**src/rtl/multicore_run_controller.sv**
```systemverilog
// Run sequencer and memory arbiter for the multicore matrix processor.
// Steps load/execute/transmit for CORE_COUNT cores and muxes memory ports between UART and lead core.
module multicore_run_controller #(
  parameter int CORE_COUNT     = 4,
  parameter int REG_WIDTH      = 12,
  parameter int DMEM_AW        = 12,
  parameter int IMEM_AW        = 8,
  parameter int TIME_WIDTH     = 26,
  parameter int TIMEOUT_CYCLES = 0,
  parameter int RX_END_LOC     = 7,
  parameter int TX_START_LOC   = 5,
  parameter int TX_END_LOC     = 8,
  parameter int DW             = CORE_COUNT * REG_WIDTH
) (
  input  logic                          clk,
  input  logic                          rst,
  input  logic                          start,
  input  logic                          rerun,
  input  logic                          uart_imem_received,
  input  logic                          uart_dmem_received,
  input  logic                          uart_dmem_transmitted,
  input  logic                          uart_rx_byte_valid,
  output logic                          ins_byte_valid,
  output logic                          data_byte_valid,
  input  logic                          uart_imem_wr_en,
  input  logic [IMEM_AW-1:0]            uart_imem_addr,
  input  logic                          uart_dmem_wr_en,
  input  logic [DMEM_AW-1:0]            uart_dmem_addr,
  input  logic [DW-1:0]                 uart_dmem_data,
  input  logic [CORE_COUNT-1:0]         proc_dmem_wr_en,
  input  logic [CORE_COUNT*DMEM_AW-1:0] proc_dmem_addr,
  input  logic [CORE_COUNT*IMEM_AW-1:0] proc_imem_addr,
  input  logic [DW-1:0]                 proc_dmem_data,
  input  logic [CORE_COUNT-1:0]         core_done,
  output logic                          imem_wr_en,
  output logic [IMEM_AW-1:0]            imem_addr,
  output logic                          dmem_wr_en,
  output logic [DMEM_AW-1:0]            dmem_addr,
  output logic [DW-1:0]                 dmem_data,
  output logic                          process_start,
  output logic                          tx_start,
  output logic [REG_WIDTH-1:0]          rx_end_addr,
  output logic [REG_WIDTH-1:0]          tx_start_addr,
  output logic [REG_WIDTH-1:0]          tx_end_addr,
  output logic [2:0]                    state,
  output logic [TIME_WIDTH-1:0]         cycle_count,
  output logic                          timeout_err
);

  // state    | meaning
  // IDLE     | waiting for start after reset
  // RX_IMEM  | UART loading instruction memory
  // RX_DMEM  | UART loading data memory, transfer bounds captured here
  // EXEC     | cores running, lead core owns both memories
  // TX_DMEM  | UART transmitting results
  // FINISH   | run complete; start reloads everything, rerun keeps the program
  // ERROR    | execution timed out
  typedef enum logic [2:0] {
    S_IDLE    = 3'd0,
    S_RX_IMEM = 3'd1,
    S_RX_DMEM = 3'd2,
    S_EXEC    = 3'd3,
    S_TX_DMEM = 3'd4,
    S_FINISH  = 3'd5,
    S_ERROR   = 3'd6
  } state_t;

  localparam logic [DMEM_AW-1:0]    LP_RX_END   = DMEM_AW'(RX_END_LOC);
  localparam logic [DMEM_AW-1:0]    LP_TX_START = DMEM_AW'(TX_START_LOC);
  localparam logic [DMEM_AW-1:0]    LP_TX_END   = DMEM_AW'(TX_END_LOC);
  localparam logic [TIME_WIDTH-1:0] LP_TO_LAST  =
    TIME_WIDTH'((TIMEOUT_CYCLES > 0) ? TIMEOUT_CYCLES - 1 : 0);

  state_t                  r_state;
  logic [CORE_COUNT-1:0]   r_done_seen;
  logic [TIME_WIDTH-1:0]   r_cycle_count;
  logic                    r_timeout_err;
  logic [REG_WIDTH-1:0]    r_rx_end_addr;
  logic [REG_WIDTH-1:0]    r_tx_start_addr;
  logic [REG_WIDTH-1:0]    r_tx_end_addr;

  logic                    w_in_exec;
  logic                    w_all_done;
  logic                    w_process_start;
  logic                    w_tx_start;
  logic                    w_timeout;
  logic                    w_unused;

  // Done pulses from different cores may land in different cycles; the sticky copy covers that.
  assign w_in_exec       = (r_state == S_EXEC);
  assign w_all_done      = &(r_done_seen | core_done);
  assign w_process_start = (r_state == S_RX_DMEM) & uart_dmem_received;
  assign w_tx_start      = w_in_exec & w_all_done;
  assign w_timeout       = (TIMEOUT_CYCLES != 0) & w_in_exec & ~w_all_done &
                           (r_cycle_count == LP_TO_LAST);

  // Only the lead core's address and write enable reach the shared memories.
  assign w_unused = ^{proc_dmem_wr_en, proc_dmem_addr, proc_imem_addr, uart_dmem_data};

  always_ff @(posedge clk) begin
    if (rst) begin
      r_state         <= S_IDLE;
      r_done_seen     <= '0;
      r_cycle_count   <= '0;
      r_timeout_err   <= 1'b0;
      r_rx_end_addr   <= '0;
      r_tx_start_addr <= '0;
      r_tx_end_addr   <= '0;
    end else begin
      case (r_state)
        S_IDLE:    if (start) r_state <= S_RX_IMEM;
        S_RX_IMEM: if (uart_imem_received) r_state <= S_RX_DMEM;
        S_RX_DMEM: if (uart_dmem_received) r_state <= S_EXEC;
        S_EXEC: begin
          if (w_all_done) begin
            r_state <= S_TX_DMEM;
          end else if (w_timeout) begin
            r_state       <= S_ERROR;
            r_timeout_err <= 1'b1;
          end
        end
        S_TX_DMEM: if (uart_dmem_transmitted) r_state <= S_FINISH;
        S_FINISH: begin
          if (start)      r_state <= S_RX_IMEM;
          else if (rerun) r_state <= S_RX_DMEM;
        end
        S_ERROR: begin
          if (start) begin
            r_state       <= S_RX_IMEM;
            r_timeout_err <= 1'b0;
          end
        end
        default:   r_state <= S_IDLE;
      endcase

      if (w_process_start)
        r_done_seen <= '0;
      else if (w_in_exec)
        r_done_seen <= r_done_seen | core_done;

      if (w_process_start)
        r_cycle_count <= '0;
      else if (w_in_exec && (r_cycle_count != '1))
        r_cycle_count <= r_cycle_count + 1'b1;

      if ((r_state == S_RX_DMEM) && uart_dmem_wr_en) begin
        if (uart_dmem_addr == LP_RX_END)
          r_rx_end_addr <= uart_dmem_data[REG_WIDTH-1:0];
        else if (uart_dmem_addr == LP_TX_START)
          r_tx_start_addr <= uart_dmem_data[REG_WIDTH-1:0];
        else if (uart_dmem_addr == LP_TX_END)
          r_tx_end_addr <= uart_dmem_data[REG_WIDTH-1:0];
      end
    end
  end

  always_comb begin
    imem_wr_en = 1'b0;
    imem_addr  = '0;
    dmem_wr_en = 1'b0;
    dmem_addr  = '0;
    dmem_data  = '0;
    case (r_state)
      S_RX_IMEM: begin
        imem_wr_en = uart_imem_wr_en;
        imem_addr  = uart_imem_addr;
      end
      S_RX_DMEM, S_TX_DMEM: begin
        dmem_wr_en = uart_dmem_wr_en;
        dmem_addr  = uart_dmem_addr;
        dmem_data  = uart_dmem_data;
      end
      S_EXEC: begin
        imem_addr  = proc_imem_addr[IMEM_AW-1:0];
        dmem_wr_en = proc_dmem_wr_en[0];
        dmem_addr  = proc_dmem_addr[DMEM_AW-1:0];
        dmem_data  = proc_dmem_data;
      end
      default: ;
    endcase
  end

  assign ins_byte_valid  = uart_rx_byte_valid & (r_state == S_RX_IMEM);
  assign data_byte_valid = uart_rx_byte_valid & (r_state == S_RX_DMEM);
  assign process_start   = w_process_start;
  assign tx_start        = w_tx_start;
  assign rx_end_addr     = r_rx_end_addr;
  assign tx_start_addr   = r_tx_start_addr;
  assign tx_end_addr     = r_tx_end_addr;
  assign state           = r_state;
  assign cycle_count     = r_cycle_count;
  assign timeout_err     = r_timeout_err;

endmodule
```
**config.mk**
```make
export PLATFORM = ihp-sg13g2
export DESIGN_NAME = multicore_run_controller
export DESIGN_NICKNAME = d
export VERILOG_FILES = /design/src/rtl/multicore_run_controller.sv
export SDC_FILE = /design/constraint.sdc
export NUM_CORES = 1
export LEC_CHECK = 0
export BUFFER_PORTS_ARGS = -buffer_cell sg13g2_buf_2
export CAP_MARGIN = 20
export CELL_PAD_IN_SITES_DETAIL_PLACEMENT = 1
export CELL_PAD_IN_SITES_GLOBAL_PLACEMENT = 1
export CORE_UTILIZATION = 30
export DETAILED_ROUTE_END_ITERATION = 10
export GPL_TIMING_DRIVEN = 1
export HOLD_SLACK_MARGIN = 0.1
export PLACE_DENSITY = 0.88
export SLEW_MARGIN = 20
export SYNTH_ARGS = -nofsm -noshare
export SYNTH_HDL_FRONTEND = slang
export SYNTH_SLANG_ARGS = --single-unit
export TNS_END_PERCENT = 100
```
**constraint.sdc**
```tcl
create_clock -name clk -period 1.51 [get_ports clk]
set_input_delay 0.2265 -clock clk [delete_from_list [all_inputs] [get_ports clk]]
set_output_delay 0.2265 -clock clk [all_outputs]
set_load 0.05 [all_outputs]
```
After elaboration in Yosys (flattened, before gate mapping):

Index checks and enable logic that the tools add are counted.

* bits in registers: 69
* logic and storage cells: 54
* input port bits: 214

* add/subtract/negate cells: 1
* muxes and demuxes: 13
* equality and inequality tests: 16
* reduce and logical (&&, ||, !) cells: 11
* bitwise logic cells: 7

Operators with widths (count)
* 48-bit case mux with 2 select lines: 1
* 26-bit by 1-bit adder with 26-bit output, second input constant: 1
* 26-bit != test, second input constant: 1
* 12-bit by 3-bit == test with 1-bit output, second input constant: 2
* 12-bit case mux with 2 select lines: 1
* 3-bit two-way mux: 7
* 3-bit case mux with 6 select lines: 1
* 8-bit case mux with 2 select lines: 1
* 12-bit by 4-bit == test with 1-bit output, second input constant: 1
* 3-bit == test, second input constant: 3
* 4-bit AND reduction: 2
* 3-bit by 2-bit == test with 1-bit output, second input constant: 2
* 2-bit != test, second input constant: 3
* 6-bit AND reduction: 1
* 2-bit OR reduction: 3
* 1-bit AND: 4
* 2-bit by 1-bit != test with 1-bit output, second input constant: 2
* 4-bit bitwise OR: 1
* 3-bit by 1-bit == test with 1-bit output, second input constant: 1
* 3-bit zero test: 1
* 3-bit != test, second input constant: 1
* 3-bit AND reduction: 1
* 1-bit logical AND: 2
* 1-bit inverter: 2
* 3 further kinds: 3

Logic depth before layout (Yosys ltp):

Gate-level depths: netlist (run 1).

* depth in word-level cells: 4
* depth in mapped cells: 9
* mapped depth without buffers: 5

Least setup slack after synthesis (run 1):

Ideal clock, no wire load.

* kind: register to register
* from: register r_state[1] (netlist: state[1])
* to: register r_cycle_count[10] (netlist: cycle_count[10])
* clock period less this slack: 1.541 ns
* data arrival time: 1.421 ns
* cell stages (with the launch flop): 10
* data required time: 1.390 ns
* path slack: -0.031 ns
* setup time: 0.120 ns
* cell sequence: dfrbpq_1 > buf_4 > nand2b_2 > buf_4 > nor2_1 > and2_1 > or2_1 > buf_1 > buf_2 > nor2_1

* longest elaborated chain between the ends: 3

Ends and longest elaborated chain
* from (decl): RTL line 74 `state_t r_state;`
* from (signal assigned): RTL line 102 `r_state <= S_IDLE;`
* from (signal assigned): RTL line 111 `S_IDLE: if (start) r_state <= S_RX_IMEM;`
* from (signal assigned): RTL line 112 `S_RX_IMEM: if (uart_imem_received) r_state <= S_RX_DMEM;`
* 3-bit by 2-bit == test with 1-bit output: RTL line 92 `assign w_process_start = (r_state == S_RX_DMEM) & uart_dmem_received;`
* 1-bit AND: RTL line 92
* via process_start: RTL line 40 `output logic process_start,`
* 2-bit OR reduction (no line)
* to (signal assigned): RTL line 144 `r_cycle_count <= r_cycle_count + 1'b1;`
* to (decl): RTL line 76 `logic [TIME_WIDTH-1:0] r_cycle_count;`

The timed path passes the listed nets, and every way through them passes these cells.
A chain may end at the register's enable or synchronous reset.

Worst setup path after layout (run 1):

* from: register r_state[2] (netlist: state[2])
* to: output port dmem_data[36]

* longest elaborated chain between the ends: 3

Ends and longest elaborated chain
* 3-bit by 2-bit == test with 1-bit output / 3-bit == test (equally long branches): RTL line 163 `case (r_state)`
* 2-bit OR reduction: RTL line 163
* 48-bit case mux with 2 select lines *: RTL line 163
* to (decl): RTL line 39 `output logic [DW-1:0] dmem_data,`

Mark *: on every way between the ends. The rest lies on a longest branch, timed or not.

==> qor.yml, run 1 <==
metal4RoutedLength_um: 1620
placement.io_buffers: 289
worstPathArrival_ps: 1290
worstSetupPathType: "flip-flop to output port"
crit_fanout: 8
grt_setup_unrepaired: "true"
detail_route.wirelength.metal2_um: 17300
detailedPlace.worstSlack_ps: 26.6
timing.critical_path.from_type: "flip-flop"
final_nets: 1148
antenna_found_initial: 0
gp_congestion: 0.605
fraction_of_layout_instances_using_a_drive_strength_above_1_pct: 38.3
core_um2: 24700
utilization_pct: 52.0
post-dp-hpwl_um: 22800
critical-path-top-delay-family: "buffers and inverters"
globalRoute.totalOverflow: 0
crit_path_end_kind: "output port"
die_height_um: 195
cts.hold.buffers_added: 0
totalPowerFinal_w: 0.00693
portion_of_the_post_synthesis_area_used_by_sequential_elements_pct: 44.2
htree_levels: 4
timing.critical_path.from: "state[2]"
setup_ws_ps: -9.08
tritoncts: "done"
cp.buffers_inverters: 5
postSynth.topFlopCell: "dfrbpq_1"
drv_fanout: 1
final_hold_viol_count: 0
worst_path_largest_cell_delay_ps: 190
finClkSkew_ps: 8.61
cts-root-to-sink-buffers: 2
path_clk_slew_ps: 30
routed_wirelength_um: 31400
globalRouteTotalUtil_pct: 9.65
rows: 41
post_synth_inst_count: 523
setup_violations: 1
crit_path_cell_trace: "nand2b_2, nor2_2, buf_8, buf_16, buf_16, a22oi_1, inv_1, buf_8"
synth_cell_types: 32
ys.warnings.count: 1
clkLatencyLatePin_ps: 300
leak_pwr_nw: 741
grt_start_max_net_pins: 17
tightest_slew_ps: 312
critPathRequiredTime_ps: 1280
finalMaxSlewViolations: 0
yosys_register_bits: 69
drt.antenna.violating_nets: 0
drt_first_iter_violations: 351
post_synth_instance_area_um2: 7650
syn_avg_cell_area_um2: 14.6
p_per_area_nw_per_um2: 540
fmax_ghz: 0.658
slowest_stage: "dfrbpq_2"
relSlewSlack_pct: 87.5
post_drt_wl_per_cell_um: 33.1
overall_die_area_um2: 37900
worst_hold_path_type: "input pin to flip-flop"
pin_count: 354
avgViaCountPerCell: 5.61
reg2reg_depth: 8
path_depth: 8
layout_common_cells: "buf_2, inv_1, a22oi_1, tiehi, dfrbpq_1"
via_count: 5308
cts_root_buf: "buf_8"
metal3WireLength_um: 12500
finalCriticalPeriod_ps: 1520
vdd.ir_drop.worst_mv: 23.4
post-route-period-util_pct: 101
routed.top_layer: "Metal4"
holdWs_ps: 122
grt_pass1_vias: 5160
die_width_um: 195
nWellTaps: 0
failed_checks: "max-fanout violations, negative setup slack"
insertedDiodeCount: 0
syn_to_final_growth_pct: 67.8
status: "complete, but fails checks"
maxCapViolCount: 0
cts.sinks: 69
regToRegStartpoint: "state[2]"
grt_pass1_wl_um: 41100
firstDrtPassIters: 4
floorplan.initialDensity_pct: 31.0
drc: 0
hold_depth: 2
layout.cells.most_common: "buf_2"
holdCritStartpoint: "rst"
cts_buffers: 17
## per-stage QoR
step                      cells  TNS [ps]  area (um^2)
final                       947     -9.08        12800
after global routing        947     -1710        12800
after CTS                   941         0        12200
after detailed placement    904         0        11000
after global placement      903         0        11000
after floorplan             591         0         8140
## layer usage
| metal | up-vias | track usage [%] |
|---|---|---|
| Metal5 | - | 0 |
| Metal4 | 0 | 0.266 |
| Metal3 | 202 | 14.5 |
| Metal2 | 2509 | 25.0 |
| Metal1 | 2597 | - |
## state kept, by name, indices dropped and copies added (netlist names)
name and cells:
r_done_seen 4, tx_end_addr 12, rx_end_addr 12, tx_start_addr 12, cycle_count 26, state 3
## cell families (layout without fill, tap and decap cells)
family | count (synthesis) | count (layout) | synth area share [%]
XOR/XNOR | 18 | 18 | 3.42
flip-flops | 69 | 69 | 44.2
buffers and inverters | 124 | 480 | 10.6
other | 2 | 70 | 0.190
AO/OA/AOI/OAI | 116 | 116 | 15.6
AND/OR/NAND/NOR | 170 | 170 | 20.3
multiplexers | 24 | 24 | 5.70
## power by group
part	total, W	internal [W]	switching [W]
Sequential	0.00252	0.00251	0.0000156
Combinational	0.00207	0.000857	0.00121
Clock	0.00234	0.00163	0.000700
## cells in the mapped netlist, types with 8 or more instances
master / count / area, um^2
a21oi_1: 36 / 327
a22oi_1: 69 / 749
buf_1: 29 / 210
buf_2: 8 / 72.6
dfrbpq_1: 69 / 3380
inv_1: 82 / 446
mux2_1: 24 / 435
nand2_1: 32 / 232
nand3_1: 8 / 72.6
nand4_1: 11 / 120
nor2_1: 36 / 261
nor2b_1: 28 / 254
nor3_1: 17 / 154
xnor2_1: 18 / 261
## timing repair
action,in CTS,in global routing
pin swaps,1,15
endpoints found under the setup margin,71,92
resized for setup,61,79
endpoints found under the hold margin,0,0
setup buffers,5,7
## worst register-to-register path, delay by kind of cell (launching register included)
family,cells,stage delay [ps]
buf+inv,3,340
simple gates,4,640
flops,1,190
mux,1,140
## path summary, 6_finish.rpt
| path | slack (ps) | endpoint |
|---|---|---|
| setup / recovery | -9 | dmem_data[36] |
| hold / removal | 120 | state[2] |
| setup reg to reg | 60 | tx_end_addr[0] |
| hold reg to reg | 280 | r_done_seen[0] |
## cell type report
type / instances / area [um^2]
inverter: 82 / 454
clock inverter: 11 / 59.9
clock buffer: 21 / 778
tie: 70 / 508
multi-input combinational: 328 / 3480
timing repair buffer: 366 / 4160
fill: 1777 / 11900
sequential: 69 / 3390
Power figures use the tool's default switching activity.
==> run 2: changes to the inputs <==
--- a/config.mk
+++ b/config.mk
@@ -9,11 +9,11 @@
 export CAP_MARGIN = 20
 export CELL_PAD_IN_SITES_DETAIL_PLACEMENT = 1
 export CELL_PAD_IN_SITES_GLOBAL_PLACEMENT = 1
-export CORE_UTILIZATION = 30
+export CORE_UTILIZATION = 27
 export DETAILED_ROUTE_END_ITERATION = 10
 export GPL_TIMING_DRIVEN = 1
 export HOLD_SLACK_MARGIN = 0.1
-export PLACE_DENSITY = 0.88
+export PLACE_DENSITY = 0.84
 export SLEW_MARGIN = 20
 export SYNTH_ARGS = -nofsm -noshare
 export SYNTH_HDL_FRONTEND = slang
==> constraint.sdc (replaced) <==
create_clock -name clk -period 1.27 [get_ports clk]
set_input_delay 0.1905 -clock clk [delete_from_list [all_inputs] [get_ports clk]]
set_output_delay 0.1905 -clock clk [all_outputs]
set_load 0.05 [all_outputs]
==> run 2 against run 1 <==
Net effect:
- the flow still finishes with violations (max-fanout violations, negative setup slack)
- critical path depth is the same
- wire length grew 11%
- largest power group is now combinational logic
- global-route usage grew 0.44 points
- sequential cell count is the same
- design area grew 17%
- die area grew 9.1%
- sequential power grew 19%
- highest routed layer is now Metal5
- register-to-register slack lost 230 ps
- sequential share of layout area shrank 3.6 points
- first-iteration DRC count grew 8.0%
- power grew 28%
- final cell count grew 7.7%
==> qor.yml, run 2 (synthesis gave the netlist of run 1 again) <==
post-dp-hpwl_um: 23100
placement.io_buffers: 289
timing.critical_path.mode_cell: "buf_8"
tritoncts: "done"
cts.sinks: 69
die_height_um: 203
vdd.ir_drop.worst_mv: 7.86
antenna_found_initial: 0
firstDrtPassIters: 4
insertedDiodeCount: 0
maxCapViolCount: 0
grt_pass1_wl_um: 46000
status: "complete, but fails checks"
avgViaCountPerCell: 5.55
nWellTaps: 0
crit_fanout: 8
htree_levels: 4
globalRoute.totalOverflow: 0
clkLatencyLatePin_ps: 300
place_inst: 934
finClkSkew_ps: 10.2
grt_start_max_net_pins: 17
worstPathArrival_ps: 1270
fraction_of_layout_instances_using_a_drive_strength_above_1_pct: 53.3
tightest_slew_ps: 243
die_width_um: 203
floorplan.initialDensity_pct: 27.4
failed_checks: "max-fanout violations, negative setup slack"
globalRouteTotalUtil_pct: 10.1
worst_hold_path_type: "input pin to flip-flop"
setup_violations: 122
timing.critical_path.from_type: "flip-flop"
p_per_area_nw_per_um2: 589
rows: 44
leak_pwr_nw: 857
final_nets: 1222
grt_setup_unrepaired: "true"
gp_congestion: 0.580
cts-root-to-sink-buffers: 2
grt.busiest_layer: "Metal2"
crit_path_end_kind: "output port"
global_route.usage.metal4_pct: 0.517
critPathRequiredTime_ps: 1080
finalCriticalPeriod_ps: 1470
post-route-period-util_pct: 115
largest_register_ffs: 26
finalMaxSlewViolations: 0
drt_first_iter_violations: 379
syn_to_final_growth_pct: 96.1
via_count: 5656
pin_count: 354
worstSetupPathType: "flip-flop to output port"
post_drt_wl_per_cell_um: 34.2
layout_common_cells: "buf_2, buf_8, buf_1"
routed_wirelength_um: 34900
path_clk_slew_ps: 30
final_hold_viol_count: 0
fmax_ghz: 0.682
gr-usage-metal3_pct: 13.8
cts_root_buf: "buf_8"
global_route.usage.metal2_pct: 27.7
drt.antenna.violating_nets: 0
drv_fanout: 1
layout.cells.most_common: "buf_2"
core_um2: 27900
grt_pass1_vias: 5581
final_area_um2: 15000
relSlewSlack_pct: 90.3
drc: 0
cts_buffers: 17
fin_cells: 1020
setup_ws_ps: -195
overall_die_area_um2: 41300
worst_path_largest_cell_delay_ps: 190
crit_path_cell_trace: "nand2b_2, a21oi_2, buf_8, buf_8, buf_16, a22oi_1, inv_2, buf_8"
post_dp_cell_area_um2: 11600
slowest_stage: "dfrbpq_2"
[run 2: cell type report]
| type | count | area, um^2 |
|---|---|---|
| multi-input combinational | 328 | 3790 |
| clock buffer | 20 | 771 |
| sequential | 69 | 3420 |
| inverter | 82 | 570 |
| clock inverter | 11 | 59.9 |
| timing repair buffer | 440 | 5870 |
| fill | 1898 | 12900 |
| tie | 70 | 508 |
[run 2: worst max-delay path, delay by kind of cell, from the launching register on]
| family | cells | cell delay (ps) |
|---|---|---|
| buf+inv | 5 | 470 |
| compound gates | 2 | 210 |
| flops | 1 | 190 |
| simple gates | 1 | 110 |
[run 2: worst paths after layout]
kind	endpoint	slack, ps	startpoint	cells after the start
worst min-delay path	tx_start_addr[0]	110	uart_dmem_data[0]	3
worst min register to register	r_done_seen[3]	290	r_done_seen[3]	2
worst max register to register	tx_start_addr[5]	-170	state[2]	9
worst max-delay path	dmem_data[12]	-200	state[2]	8
[run 2: where the power goes]
part           internal, W  total, W  switching (W)
sequential         0.00298   0.00300      0.0000127
combinational      0.00147   0.00305        0.00158
clock              0.00194   0.00279       0.000854
total              0.00638   0.00883        0.00245
[run 2: layer usage]
layer   part of all wire [%]  wire [um]
Metal5                  0.10         36
Metal2                    56      19600
Metal4                   6.1       2140
Metal3                    38      13100
[run 2: what timing repair did]
item                                    in CTS  in global routing
hold buffers                                11                  2
endpoints found under the hold margin       13                  2
resized for setup                          195                 90
endpoints found under the setup margin      96                136
pin swaps                                   51                 44
setup buffers                               16                 28
[run 2: stage by stage]
| stage | util, % | hold slack (ps) | TNS, ps | power, W | setup WS (ps) |
|---|---|---|---|---|---|
| 6_report | 53.7 | 113 | -12800 | 0.00883 | -195 |
| 5_1_grt | 53.7 | 111 | -21570 | 0.00911 | -275 |
| 3_5_place_dp | 41.6 | 283 | -1760 | 0.00508 | -89.2 |
| 3_3_place_gp | 41.6 | 273 | -944 | 0.00505 | -47.3 |
| 2_1_floorplan | - | 262 | -3490 | 0.00427 | -125 |
| 4_1_cts | 50.8 | 102 | -7370 | 0.00862 | -132 |
==> run 3: changes to the inputs <==
--- a/config.mk
+++ b/config.mk
@@ -13,7 +13,7 @@
 export DETAILED_ROUTE_END_ITERATION = 10
 export GPL_TIMING_DRIVEN = 1
 export HOLD_SLACK_MARGIN = 0.1
-export PLACE_DENSITY = 0.84
+export PLACE_DENSITY_LB_ADDON = 0.1
 export SLEW_MARGIN = 20
 export SYNTH_ARGS = -nofsm -noshare
 export SYNTH_HDL_FRONTEND = slang
==> run 3 against run 2 <==
Net effect:
- sequential power hardly changed
- global-route usage fell by 0.40 points
- first-iteration DRC count down 36%
- utilization increased by 0.45 points
- via count shrank 3.8%
- largest cell class unchanged
- critical path type unchanged
- the run still ends with max-fanout violations, negative setup slack unresolved
- highest routed layer is now Metal4
==> qor.yml, run 3 (synthesis gave the netlist of run 1 again) <==
cts-root-to-sink-buffers: 2
avgViaCountPerCell: 5.25
routed_wirelength_um: 31400
setup_ws_ps: -176
leak_pwr_nw: 857
reg2reg_to: "tx_start_addr[10]"
regToRegStartpoint: "state[2]"
status: "complete, but fails checks"
grt_start_max_net_pins: 17
insertedDiodeCount: 0
relSlewSlack_pct: 90.3
core_um2: 27900
layout.cells.most_common: "buf_2"
die_height_um: 203
final_hold_viol_count: 0
tightest_slew_ps: 243
cts_root_buf: "buf_8"
reg2reg_setup_slack_ps: -110
pin_count: 354
antenna_found_initial: 0
clkLatencyLatePin_ps: 300
grt_pass1_vias: 5625
tritoncts: "done"
rows: 44
worstSetupPathType: "flip-flop to output port"
globalRouteTotalUtil_pct: 9.68
grt_setup_unrepaired: "true"
crit_fanout: 8
finalCriticalPeriod_ps: 1450
via_count: 5442
globalRoute.totalOverflow: 0
nWellTaps: 0
layout_common_cells: "buf_2, buf_8, buf_1"
vdd.ir_drop.worst_mv: 17.1
path_clk_slew_ps: 30
gp_congestion: 0.568
grt_pass1_wl_um: 44700
overall_die_area_um2: 41300
totalNegativeSetupSlack_ps: -9940
htree_levels: 4
totalPowerFinal_w: 0.00876
post-dp-hpwl_um: 24400
finalMaxSlewViolations: 0
die_width_um: 203
post_drt_wl_per_cell_um: 30.2
floorplan.initialDensity_pct: 27.4
post-route-period-util_pct: 114
drt_first_iter_violations: 241
reg2reg_depth: 9
setup_violations: 111
fmax_ghz: 0.691
p_per_area_nw_per_um2: 580
failed_checks: "max-fanout violations, negative setup slack"
worstPathArrival_ps: 1260
timing.critical_path.to: "dmem_data[15]"
timing.critical_path.from: "state[0]"
cts_buffers: 17
drv_fanout: 1
fraction_of_layout_instances_using_a_drive_strength_above_1_pct: 52.7
crit_path_end_kind: "output port"
fin_cells: 1037
largest_register_ffs: 26
drc: 0
place_inst: 945
final_area_um2: 15100
cts.sinks: 69
syn_to_final_growth_pct: 97.8
post_dp_cell_area_um2: 11600
timing.critical_path.from_type: "flip-flop"
finClkSkew_ps: 4.84
worst_hold_path_type: "input pin to flip-flop"
holdWs_ps: 113
critPathRequiredTime_ps: 1080
placement.io_buffers: 289
drt.antenna.violating_nets: 0
firstDrtPassIters: 4
final_nets: 1239
maxCapViolCount: 0
run 3: cell types whose count changed in the layout (fill, tap and decap cells not counted), sizes merged:
cell         previous run  this run
buf                   447       462
dlygate4sd3            13        15
run 3: routing by layer:
layer / up-vias / track usage [%] / wire, um
Metal1: 2780 / - / -
Metal4: 0 / 0.431 / 663
Metal2: 2582 / 26.6 / 18900
Metal5: - / 0 / 0
Metal3: 80 / 13.3 / 11800
run 3: layout make-up:
type | count | area (um^2)
timing repair buffer | 457 | 5990
fill | 1903 | 12800
multi-input combinational | 328 | 3800
tie | 70 | 508
clock buffer | 20 | 771
sequential | 69 | 3420
clock inverter | 11 | 59.9
inverter | 82 | 572
run 3: power breakdown:
| part | switching (W) | internal, W |
|---|---|---|
| Sequential | 0.0000125 | 0.00298 |
| Combinational | 0.00155 | 0.00145 |
| Clock | 0.000838 | 0.00194 |
| Total | 0.00240 | 0.00636 |
run 3: critical path, cell delays in order, from the launching register on:
cell      delay, ps
dfrbpq_2        190
buf_8            80
inv_2            50
nor2_2           40
buf_8           100
buf_16          100
buf_16           80
a22oi_1         150
inv_2            70
buf_8           100
run 3: per-stage QoR:
stage	worst slack, ps	utilization, %
3_3_place_gp	-42.9	41.6
6_report	-176	54.1
5_1_grt	-242	54.1
4_1_cts	-127	51.0
2_1_floorplan	-125	-
3_5_place_dp	-87.9	41.6
run 3: worst min-delay path by stage:
stage / slack, ps / cells after the start / end / from
after floorplan: 260 / 2 / r_done_seen[0] / r_done_seen[0]
after global placement: 270 / 2 / r_done_seen[1] / r_done_seen[1]
after detailed placement: 280 / 2 / r_done_seen[3] / r_done_seen[3]
after CTS: 100 / 3 / tx_start_addr[4] / uart_dmem_data[4]
after global routing: 110 / 3 / tx_start_addr[2] / uart_dmem_data[2]
final: 110 / 3 / tx_start_addr[2] / uart_dmem_data[2]
run 3: what timing repair did:
item	in CTS	in global routing
pin swaps	53	75
setup endpoints to repair	82	142
setup buffers	21	30
hold endpoints to repair	12	3
gates resized for setup	197	98
hold buffers	12	3
